`config.mk`:
```
export PLATFORM = ihp-sg13g2
export DESIGN_NAME = ps2_host_tx
export DESIGN_NICKNAME = d
export VERILOG_FILES = /design/src/rtl/ps2_host_tx_pkg.sv /design/src/rtl/ps2_clk_sync.sv /design/src/rtl/ps2_host_tx.sv
export SDC_FILE = /design/constraint.sdc
export NUM_CORES = 1
export LEC_CHECK = 0
export ABC_AREA = 1
export BUFFER_PORTS_ARGS = -buffer_cell sg13g2_buf_2
export CAP_MARGIN = 10
export CORE_UTILIZATION = 62
export DETAILED_ROUTE_END_ITERATION = 16
export PLACE_DENSITY_LB_ADDON = 0.05
export SYNTH_ARGS = -nofsm -noshare
export SYNTH_HDL_FRONTEND = slang
export SYNTH_HIERARCHICAL = 1
export SYNTH_SLANG_ARGS = --single-unit
```
`constraint.sdc`:
```
create_clock -name clk -period 2.7 [get_ports clk]
set_clock_uncertainty 0.1 [all_clocks]
set_input_delay 0.135 -clock clk [delete_from_list [all_inputs] [get_ports clk]]
set_output_delay 0.135 -clock clk [all_outputs]
set_load 0.02 [all_outputs]
```
`src/rtl/ps2_host_tx_pkg.sv`:
```
// ============================================================================
// ps2_host_tx_pkg
// Shared definitions for the PS/2 host-to-device transmitter: FSM state
// encoding, frame constants, command bytes and the parity helper.
// Revision: 1.0
// ============================================================================
`default_nettype none

package ps2_host_tx_pkg;

  // Transmitter FSM states
  typedef enum logic [2:0] {
    ST_IDLE      = 3'd0,
    ST_INHIBIT   = 3'd1,
    ST_REQ       = 3'd2,
    ST_SEND      = 3'd3,
    ST_ACK       = 3'd4,
    ST_WAIT_IDLE = 3'd5
  } state_t;

  // A host frame spans 11 device clocks: 10 shifted bits plus the ACK clock
  localparam int FRAME_CLOCKS = 11;
  localparam int SHIFT_BITS   = FRAME_CLOCKS - 1;
  localparam int ACK_INDEX    = 11;

  // Common mouse commands
  localparam logic [7:0] PS2_CMD_RESET  = 8'hFF;
  localparam logic [7:0] PS2_CMD_ENABLE = 8'hF4;

  // Odd parity over a data byte
  function automatic logic odd_parity(input logic [7:0] d);
    return ~^d;
  endfunction

endpackage

`default_nettype wire

```
`src/rtl/ps2_clk_sync.sv`:
```
// ============================================================================
// ps2_clk_sync
// Two-flop synchronizers for the PS/2 clock and data pads plus a registered
// falling-edge strobe on the clock. Shared with the PS/2 packet receiver.
// Revision: 1.0
// ============================================================================
`default_nettype none

module ps2_clk_sync (
  input  logic clk,
  input  logic rst,
  input  logic clk_in,
  input  logic data_in,
  output logic clk_sync,
  output logic data_sync,
  output logic fall
);

  logic clk_meta;
  logic clk_hist;
  logic data_meta;

  // Synchronizer chains; idle lines are high, so reset to 1 to avoid a false edge
  always_ff @(posedge clk or posedge rst) begin
    if (rst) begin
      clk_meta  <= 1'b1;
      clk_sync  <= 1'b1;
      clk_hist  <= 1'b1;
      data_meta <= 1'b1;
      data_sync <= 1'b1;
    end else begin
      clk_meta  <= clk_in;
      clk_sync  <= clk_meta;
      clk_hist  <= clk_sync;
      data_meta <= data_in;
      data_sync <= data_meta;
    end
  end

  // Registered falling-edge strobe: pad edge to strobe is three clk cycles
  always_ff @(posedge clk or posedge rst) begin
    if (rst) begin
      fall <= 1'b0;
    end else begin
      fall <= clk_hist & ~clk_sync;
    end
  end

endmodule

`default_nettype wire

```
`src/rtl/ps2_host_tx.sv`:
```
// ============================================================================
// ps2_host_tx
// PS/2 host-to-device command transmitter: clock inhibit, request-to-send,
// bit shifting on device clock falls, odd parity, ACK check and timeout.
// Drives the open-drain pads through output-enable pins.
// Revision: 1.0
// ============================================================================
`default_nettype none

module ps2_host_tx
  import ps2_host_tx_pkg::*;
#(
  parameter int CLK_FREQ_HZ    = 50_000_000,
  parameter int INHIBIT_CYCLES = 5000,
  parameter int TIMEOUT_CYCLES = 750_000
) (
  input  logic       clk,
  input  logic       rst,
  input  logic       ps2_clk_in,
  input  logic       ps2_data_in,
  input  logic [7:0] tx_data,
  input  logic       tx_start,
  output logic       ps2_clk_oe,
  output logic       ps2_data_oe,
  output logic       tx_busy,
  output logic       tx_done,
  output logic       tx_err
);

  localparam int CNT_W = $clog2(TIMEOUT_CYCLES + 1);
  localparam logic [CNT_W-1:0] INH_LAST = CNT_W'(INHIBIT_CYCLES - 1);
  localparam logic [CNT_W-1:0] TO_LAST  = CNT_W'(TIMEOUT_CYCLES - 1);
  localparam logic [3:0]       SEND_LAST = 4'(SHIFT_BITS - 1);

  // The inhibit window must cover at least 100 us of the system clock
  if (longint'(INHIBIT_CYCLES) * 64'd10_000 < longint'(CLK_FREQ_HZ)) begin : g_inhibit_check
    $error("INHIBIT_CYCLES shorter than 100 us at CLK_FREQ_HZ");
  end

  logic clk_sync;
  logic data_sync;
  logic fall;

  ps2_clk_sync u_sync (
    .clk       (clk),
    .rst       (rst),
    .clk_in    (ps2_clk_in),
    .data_in   (ps2_data_in),
    .clk_sync  (clk_sync),
    .data_sync (data_sync),
    .fall      (fall)
  );

  state_t           state,   state_n;
  logic [CNT_W-1:0] cnt,     cnt_n;
  logic [3:0]       bit_idx, bit_idx_n;
  logic [9:0]       shreg,   shreg_n;
  logic             ack_err, ack_err_n;
  logic             clk_oe_n, data_oe_n, busy_n, done_n, err_n;
  logic             in_timed_state;

  // State, datapath and registered outputs
  always_ff @(posedge clk or posedge rst) begin
    if (rst) begin
      state       <= ST_IDLE;
      cnt         <= '0;
      bit_idx     <= '0;
      shreg       <= '0;
      ack_err     <= 1'b0;
      ps2_clk_oe  <= 1'b0;
      ps2_data_oe <= 1'b0;
      tx_busy     <= 1'b0;
      tx_done     <= 1'b0;
      tx_err      <= 1'b0;
    end else begin
      state       <= state_n;
      cnt         <= cnt_n;
      bit_idx     <= bit_idx_n;
      shreg       <= shreg_n;
      ack_err     <= ack_err_n;
      ps2_clk_oe  <= clk_oe_n;
      ps2_data_oe <= data_oe_n;
      tx_busy     <= busy_n;
      tx_done     <= done_n;
      tx_err      <= err_n;
    end
  end

  // Next-state logic; line enables are computed one cycle ahead and registered
  always_comb begin
    state_n        = state;
    cnt_n          = cnt;
    bit_idx_n      = bit_idx;
    shreg_n        = shreg;
    ack_err_n      = ack_err;
    clk_oe_n       = 1'b0;
    data_oe_n      = ps2_data_oe;
    done_n         = 1'b0;
    err_n          = tx_err;
    in_timed_state = 1'b0;

    case (state)
      ST_IDLE: begin
        data_oe_n = 1'b0;
        if (tx_start) begin
          shreg_n   = {1'b1, odd_parity(tx_data), tx_data};
          cnt_n     = '0;
          bit_idx_n = '0;
          ack_err_n = 1'b0;
          err_n     = 1'b0;
          clk_oe_n  = 1'b1;
          state_n   = ST_INHIBIT;
        end
      end

      ST_INHIBIT: begin
        clk_oe_n  = 1'b1;
        data_oe_n = 1'b0;
        if (cnt == INH_LAST) begin
          // Enter REQ: clock still low, data pulled low as the start bit
          cnt_n     = '0;
          data_oe_n = 1'b1;
          state_n   = ST_REQ;
        end else begin
          cnt_n = cnt + 1'b1;
        end
      end

      ST_REQ: begin
        in_timed_state = 1'b1;
        cnt_n          = cnt + 1'b1;
        data_oe_n      = 1'b1;
        state_n        = ST_SEND;
      end

      ST_SEND: begin
        in_timed_state = 1'b1;
        cnt_n          = cnt + 1'b1;
        if (fall) begin
          data_oe_n = ~shreg[0];
          shreg_n   = {1'b0, shreg[9:1]};
          bit_idx_n = bit_idx + 1'b1;
          if (bit_idx == SEND_LAST) begin
            state_n = ST_ACK;
          end
        end
      end

      ST_ACK: begin
        in_timed_state = 1'b1;
        cnt_n          = cnt + 1'b1;
        data_oe_n      = 1'b0;
        if (fall) begin
          ack_err_n = data_sync;
          bit_idx_n = 4'(ACK_INDEX);
          state_n   = ST_WAIT_IDLE;
        end
      end

      ST_WAIT_IDLE: begin
        in_timed_state = 1'b1;
        cnt_n          = cnt + 1'b1;
        data_oe_n      = 1'b0;
        if (clk_sync && data_sync) begin
          done_n  = 1'b1;
          err_n   = ack_err;
          state_n = ST_IDLE;
        end
      end

      default: begin
        data_oe_n = 1'b0;
        state_n   = ST_IDLE;
      end
    endcase

    // Timeout overrides everything once the device has been asked to clock
    if (in_timed_state && (cnt == TO_LAST)) begin
      clk_oe_n  = 1'b0;
      data_oe_n = 1'b0;
      done_n    = 1'b1;
      err_n     = 1'b1;
      state_n   = ST_IDLE;
    end

    busy_n = (state_n != ST_IDLE) || done_n;
  end

endmodule

`default_nettype wire

```
# After elaboration in Yosys (flattened, before gate mapping)
# Cells that the tools add are included.
# word_totals
ff_bits,49
input_bits,13
output_inout_bits,5
wordCells,87
# op_classes
n_addsub,2
eq_ne,14
muxes,35
bitwise,3
n_reduce_logical,17
# op_table
cell,n
20-bit case mux with 3 select lines,1
20-bit 2-to-1 mux,2
3-bit 2-to-1 mux,7
20-bit by 1-bit adder with 20-bit output (second input constant),1
20-bit by 13-bit == test with 1-bit output (second input constant),1
20-bit == test (second input constant),1
10-bit 2-to-1 mux,2
10-bit case mux with 2 select lines,1
3-bit case mux with 6 select lines,1
1-bit 2-to-1 mux,13
4-bit 2-to-1 mux,3
4-bit case mux with 3 select lines,1
3-bit nonzero test,4
3-bit AND reduction,3
8-bit XNOR reduction,1
3-bit by 2-bit == test with 1-bit output (second input constant),2
3-bit == test (second input constant),2
3-bit != test (second input constant),2
1-bit case mux with 2 select lines,3
4-bit by 1-bit adder with 4-bit output (second input constant),1
4-bit == test (second input constant),1
2-bit by 1-bit != test with 1-bit output (second input constant),2
4-bit AND reduction,1
2-bit nonzero test,2
11 further kinds,13

# Depth between registers and ports, before layout
# Gate-level depths: netlist of the first run.
# depth
depth_word,7
depth_mapped,11

# Hierarchy
# Netlist of the first run, hierarchy kept.
# modules_own_cells
mod,instances,cells_per_inst,area_each_um2,seq_area_each_um2
ps2_host_tx,1,280,4102.2,2106.5
ps2_clk_sync,1,12,337.5,293.9

# Worst setup path before layout of the first run
# No wires, ideal clock.
# synth_path
kind,register to register
from,register cnt[0]
to,register cnt[19]
setup_time_ns,0.119
t_arrival_ns,1.098
slack_ns,1.383
path_stages_with_launch,10
synth_period_minus_slack_ns,1.317
cell_sequence,dfrbpq_1 -> nand2_2 -> nor2b_2 -> nand2_2 -> nor3_2 -> nand4_1 -> nor3_2 -> nand3_1 -> nand2_1 -> nor2b_2
# synth_between
elab_chain_cells,3
# synth_rtl
element,line,rtl
start: declaration,ps2_host_tx.sv:55,"logic [CNT_W-1:0] cnt, cnt_n;"
start signal: assignment,ps2_host_tx.sv:77,cnt <= cnt_n;
20-bit by 1-bit adder with 20-bit output or 20-bit by 13-bit == test with 1-bit output (tied branches),-,
20-bit 2-to-1 mux,ps2_host_tx.sv:119,if (cnt == INH_LAST) begin
20-bit case mux with 3 select lines *,ps2_host_tx.sv:102,case (state)
# Every way passes the cells marked *; elsewhere a longest branch is shown, timed or not.
# A chain may end at the register's enable or synchronous reset.

# Worst setup path in the final report of the first run
# layout_path
from,register state[1]
to,register shreg[1]
# layout_between
elab_chain_cells,3
# layout_rtl
element,line,rtl
start: declaration,ps2_host_tx.sv:54,"state_t state, state_n;"
start signal: assignment,ps2_host_tx.sv:76,state <= state_n;
3-bit by 2-bit == test with 1-bit output or 3-bit zero test (tied branches),ps2_host_tx.sv:102,
"2-bit by 1-bit != test with 1-bit output (no source line), or another cell as far along",-,
3-bit AND reduction (no source line),-,
end signal: assignment,ps2_host_tx.sv:79,shreg <= shreg_n;
end: declaration,ps2_host_tx.sv:57,"logic [9:0] shreg, shreg_n;"
# Several ways; a longest one is shown, not always the timed one.

==> results of run 1 <==
==> sequential cells by signal, indices dropped and copies added, names as in the netlist <==
register,cells
ack_err,1
u_sync/clk_sync,1
tx_busy,1
ps2_clk_oe,1
state,3
tx_done,1
cnt,20
u_sync/clk_hist,1
tx_err,1
u_sync/data_sync,1
u_sync/fall,1
u_sync/clk_meta,1
shreg,10
ps2_data_oe,1
bit_idx,4
u_sync/data_meta,1
==> cells by family after synthesis <==
kind of cell	count (synthesis)	share of synthesized area (%)
AO/OA/AOI/OAI	57	11.8
XOR/XNOR	8	2.62
buffers and inverters	50	6.54
flip-flops	49	54.1
AND/OR/NAND/NOR	128	25.0
==> stage by stage <==
step	instance area [um2]	std cells	utilization (%)	worst slack (ps)	hold WS (ps)
3_3_place_gp	4660	319	66.7	1050	85.6
4_1_cts	4860	337	69.6	961	4.11
3_5_place_dp	4660	319	66.7	964	88.4
5_1_grt	4860	337	69.6	789	2.90
2_1_floorplan	4440	292	-	1380	83.6
6_report	4860	337	69.6	947	20.0
==> per-layer routing <==
layer   vias to the layer above  part of all wire (%)
Metal4                        0                   2.9
Metal3                       35                    41
Metal2                      825                    56
Metal1                     1081                     -
Metal5                        -                     0
==> placed cells by master, fill, tap and decap left out, drive strengths merged <==
master / count
inv: 54
dfrbpq: 49
buf: 39
nand2: 38
o21ai: 33
nor2: 30
nor3: 22
a21oi: 21
nand3: 12
nand2b: 11
xnor2: 6
nor4: 4
nand4: 4
nor2b: 4
a22oi: 3
and2: 2
xor2: 2
dlygate4sd3: 2
nand3b: 1
==> critical path: stages, from the launching register on <==
cell,delay [ps]
dfrbpq_1,200
inv_1,80
nor2_1,160
nand2_2,100
buf_1,150
inv_1,140
a21oi_1,70
nor2b_2,120
nand2_2,90
buf_1,140
buf_1,170
o21ai_1,110
==> power groups by stage <==
| stage | sequential [mW] | clock, mW | combinational, mW |
|---|---|---|---|
| after global placement | 1.22 | 0 | 0.183 |
| after global routing | 1.21 | 0.334 | 0.218 |
| final | 1.20 | 0.290 | 0.190 |
| after detailed placement | 1.22 | 0 | 0.189 |
| after CTS | 1.20 | 0.302 | 0.192 |
| after floorplan | 1.20 | 0 | 0.146 |
==> final cells by class <==
class                      instances  area, um2  share of cell area, %
clock buffer                       9        131                   2.69
inverter                          47        261                   5.38
multi-input combinational        193       1750                   36.0
sequential                        49       2400                   49.4
clock inverter                     7       38.1                  0.784
timing repair buffer              32        281                   5.79
==> timing repair <==
action                                 in CTS  in global routing
hold buffers                                2                  0
gates resized for setup                     0                  0
endpoints found under the hold margin       2                  0
==> final timing paths <==
kind	to	start	slack, ps	cells after the start
setup / recovery	shreg[1]	state[1]	950	11
hold reg to reg	u_sync/data_sync	u_sync/data_meta	100	0
max in group asynchronous	tx_busy	rst	1820	4
min in group asynchronous	u_sync/clk_hist	rst	130	2
hold / removal	shreg[7]	tx_data[7]	20	3
setup reg to reg	shreg[1]	state[1]	950	11
==> flow_summary.json, run 1 <==
{
  "finalWirelength_um": 6590,
  "finalCriticalPeriod_ps": 1750,
  "rsz0062_at_grt": "false",
  "status": "finished, final reports clean",
  "grt_pass1_wl_um": 11200,
  "syn_nets": 305,
  "postCtsSetupBuffers": 0,
  "nets": 345,
  "drtAntennaViolNets": 0,
  "rows": 22,
  "die_w_um": 120,
  "nFillCells": 342,
  "grt_antenna_before_repair": 0,
  "powerDensity_mw_per_mm2": 347,
  "p_int_mw": 1.36,
  "dp_hpwl_um": 5070,
  "route.metal4.wl_um": 189,
  "cp_max_fo": 8,
  "startpoint_type": "flip-flop",
  "drc": 0,
  "synth_common_cells": "dfrbpq_1 (49), inv_1 (46), o21ai_1 (33), nand2_1 (32), nor2_1 (28)",
  "drv_slew": 0,
  "synthCells": 292,
  "routed_via_density": 5.76,
  "io_pins": 18,
  "hp-class": "in2reg",
  "taps": 0,
  "cp.required_ps": 2700,
  "synth_top_area_share_pct": 54.1,
  "setup_violations": 0,
  "n_antenna_cell": 0,
  "place.gp.congestion": 0.467,
  "p_total_mw": 1.68,
  "root_buffer": "buf_4",
  "grt_util_metal4_pct": 0,
  "maxSlewHeadroom_pct": 86.6,
  "fmax_mhz": 570,
  "drive_above_1_share_pct": 11.9,
  "ys_warn_count": 4,
  "yosysMostFrequentCell": "dfrbpq_1",
  "power_frac_comb_pct": 11.3,
  "syn_avg_cell_area_um2": 15.2,
  "p_leak_nw": 155,
  "area.growth.synth_to_final_pct": 9.48,
  "initial_utilization_pct": 63.6,
  "drv_fanout": 0,
  "drt-pass1-iter-count": 4,
  "hold_violations": 0,
  "yosysTopAreaCell": "dfrbpq_1",
  "synth_area_mm2": 0.00444,
  "p_seq_share_pct": 71.5,
  "metal2Wirelength_um": 3670,
  "p_sw_uw": 325,
  "via_count": 1941,
  "core_area_mm2": 0.00699,
  "synth_area_leaders": "dfrbpq_1 (54%), o21ai_1 (6.7%), inv_1 (5.6%), nand2_1 (5.2%), nor2_1 (4.6%)",
  "ys_seq_elements": 49,
  "fin_crit_sh_pct": 64.9,
  "finalSetupTns_ps": 0,
  "path_class": "reg2reg",
  "grt_max_degree": 9,
  "htree_levels": 3,
  "cts.sinks": 49,
  "dieArea_mm2": 0.0143,
  "cts_tree": "built",
  "io_buffers": 17,
  "grt_use_total_pct": 7.00,
  "clock_latency_ps": 230,
  "synth_ff_type": "dfrbpq_1",
  "drt_iter0_drc": 106,
  "grt_most_used_layer": "Metal2",
  "grt_pass1_vias": 1967,
  "clkTransAtPathRegs_ps": 50,
  "yosysSeqAreaShare_pct": 54.1,
  "p_sw_share_pct": 19.3,
  "tightest_slew_ps": 336,
  "wl_metal3_um": 2740,
  "ir_worst_vdd_mv": 2.08,
  "endpoint_kind": "flip-flop",
  "grt-ovfl-total": 0,
  "grt_use_metal3_pct": 10.2,
  "cts_made_buffers": 9,
  "crit_arrival_ps": 1760,
  "grtUsagemetal2_pct": 18.8,
  "die-height_um": 120,
  "post_drt_wl_per_cell_um": 19.6,
  "p_clk_share_pct": 17.2,
  "cts_max_path_buffers": 2,
  "synth_cell_types": 24,
  "cap_violations": 0
}
Power figures use the tool's default switching activity.
==> run 2: changes to the inputs <==
--- a/config.mk
+++ b/config.mk
@@ -8,7 +8,7 @@
 export ABC_AREA = 1
 export BUFFER_PORTS_ARGS = -buffer_cell sg13g2_buf_2
 export CAP_MARGIN = 10
-export CORE_UTILIZATION = 62
+export CORE_UTILIZATION = 53
 export DETAILED_ROUTE_END_ITERATION = 16
 export PLACE_DENSITY_LB_ADDON = 0.05
 export SYNTH_ARGS = -nofsm -noshare
==> constraint.sdc (replaced) <==
create_clock -name clk -period 1.45 [get_ports clk]
set_clock_uncertainty 0.1 [all_clocks]
set_input_delay 0.0725 -clock clk [delete_from_list [all_inputs] [get_ports clk]]
set_output_delay 0.0725 -clock clk [all_outputs]
set_load 0.02 [all_outputs]
==> run 2 against run 1 <==
Critical endpoint is now cnt[19]. Largest cell class unchanged. Combinational power is 110% higher. Setup slack worse by 880 ps. Core utilization is 4.6 points lower. Hold slack worse by 5.6 ps. Clock power is 88% higher. Via count is 9.3% higher.
==> flow_summary.json, run 2 (synthesis gave the netlist of run 1 again) <==
{
  "status": "finished, final reports clean",
  "mostFrequentLayoutCell": "inv_1",
  "dp_hpwl_um": 5500,
  "drc": 0,
  "maxSlewHeadroom_pct": 89.4,
  "top_regs": "cnt: 20 flops, shreg: 10 flops, bit_idx: 4 flops",
  "largest_reg_flops": 20,
  "placed_cell_area_mm2": 0.00477,
  "finalSetupTns_ps": 0,
  "p_clk_share_pct": 17.1,
  "area.growth.synth_to_final_pct": 16.1,
  "root_buffer": "buf_4",
  "drt_iter0_drc": 107,
  "drv_slew": 0,
  "n_antenna_cell": 0,
  "fmax_mhz": 722,
  "grt_use_total_pct": 6.63,
  "grt_pass1_wl_um": 11900,
  "io_pins": 18,
  "finalWirelength_um": 7440,
  "hold_ws_ps": 14.4,
  "io_buffers": 17,
  "p_total_mw": 3.20,
  "post_drt_wl_per_cell_um": 20.5,
  "crit_family": "simple AND/OR/NAND/NOR gates",
  "top_register": "cnt",
  "clock_latency_ps": 230,
  "hp-class": "in2reg",
  "p_leak_nw": 199,
  "cts.sinks": 49,
  "grt_pass1_vias": 2083,
  "die_w_um": 127,
  "path_cells": "nand2_2 > nor2_1 > nand2_2 > nor3_2 > nand4_1 > nor3_2 > nand3_1 > nand2_1 > nor2b_2",
  "die-height_um": 127,
  "most-common-layout-cells": "inv_1 (53), dfrbpq_1 (38), o21ai_1 (33)",
  "routed_via_density": 5.84,
  "slowest_delay_ps": 200,
  "worst-path-buf-inv": 0,
  "crit_arrival_ps": 1400,
  "finalInstanceArea_mm2": 0.00515,
  "drive_above_1_share_pct": 16.5,
  "cp_max_fo": 4,
  "drtAntennaViolNets": 0,
  "via_count": 2121,
  "htree_levels": 3,
  "finalCriticalPeriod_ps": 1380,
  "ir_worst_vdd_mv": 3.86,
  "taps": 0,
  "hold_path_startpoint": "tx_data[2]",
  "powerDensity_mw_per_mm2": 620,
  "power_frac_comb_pct": 12.4,
  "initial_utilization_pct": 56.0,
  "dieArea_mm2": 0.0160,
  "setup_violations": 0,
  "p_sw_share_pct": 19.7,
  "nFillCells": 406,
  "grt_max_degree": 9,
  "cap_violations": 0,
  "core_area_mm2": 0.00793,
  "cp.required_ps": 1470,
  "place.gp.congestion": 0.462,
  "p_sw_uw": 631,
  "crit_start": "cnt[8]",
  "cts_max_path_buffers": 2,
  "cts_made_buffers": 9,
  "rows": 23,
  "cts_tree": "built",
  "final.setup.worst_slack_ps": 65.4,
  "hold_violations": 0,
  "drv_fanout": 0,
  "endpoint_kind": "flip-flop",
  "clkTransAtPathRegs_ps": 50,
  "rsz0062_at_grt": "true",
  "p_int_mw": 2.57,
  "rr_startpoint": "cnt[8]",
  "tightest_slew_ps": 267,
  "cp_slowest_cell": "dfrbpq_2",
  "nets": 371,
  "startpoint_type": "flip-flop",
  "dpl_worst_slack_ps": 54.9,
  "drt-pass1-iter-count": 4,
  "fin_crit_sh_pct": 95.5,
  "grt_antenna_before_repair": 0,
  "path_class": "reg2reg",
  "grt-ovfl-total": 0,
  "p_seq_share_pct": 70.5
}
-- run 2: power groups by stage --
stage          combinational [mW]  clock [mW]  sequential [mW]
6_report                    0.398       0.546             2.25
5_1_grt                     0.451       0.615             2.27
4_1_cts                     0.371       0.561             2.24
3_3_place_gp                0.348           0             2.27
2_1_floorplan               0.271           0             2.24
3_5_place_dp                0.360           0             2.27
-- run 2: per-layer routing --
layer,global-route usage (%),routed length [um]
Metal2,17.2,4170
Metal3,10.1,3030
Metal4,0.0890,231
Metal5,0,8
-- run 2: timing repair --
item	CTS	global route
setup buffers	0	10
hold endpoints to repair	6	0
resized for setup	0	16
hold buffers	6	0
setup endpoints to repair	0	22
-- run 2: layout make-up --
class / instances / area (um2) / share of cell area [%]
Sequential cell: 49 / 2420 / 47.0
Multi-Input combinational cell: 193 / 1770 / 34.4
Timing Repair Buffer: 58 / 533 / 10.3
Inverter: 47 / 261 / 5.07
Clock buffer: 9 / 131 / 2.53
Clock inverter: 7 / 38.1 / 0.739
-- run 2: metrics by stage --
step	instances	util, %
final	363	65.0
after global routing	363	65.0
after CTS	353	63.6
after detailed placement	331	60.2
after global placement	331	60.2
after floorplan	292	-
-- run 2: final timing paths --
kind	to	slack [ps]	cells past startpoint
worst max-delay path	cnt[19]	70	9
worst min-delay path	shreg[2]	10	4
worst max register to register	cnt[19]	70	9
worst min register to register	u_sync/clk_sync	100	0
max in group asynchronous	shreg[6]	810	4
min in group asynchronous	u_sync/clk_sync	70	2
-- run 2: worst reg2reg max path, stage delays in order, from the launching register on --
cell and delay, ps:
dfrbpq_2 200, nand2_2 70, nor2_1 90, nand2_2 60
nor3_2 120, nand4_1 180, nor3_2 170, nand3_1 140
nand2_1 50, nor2b_2 90
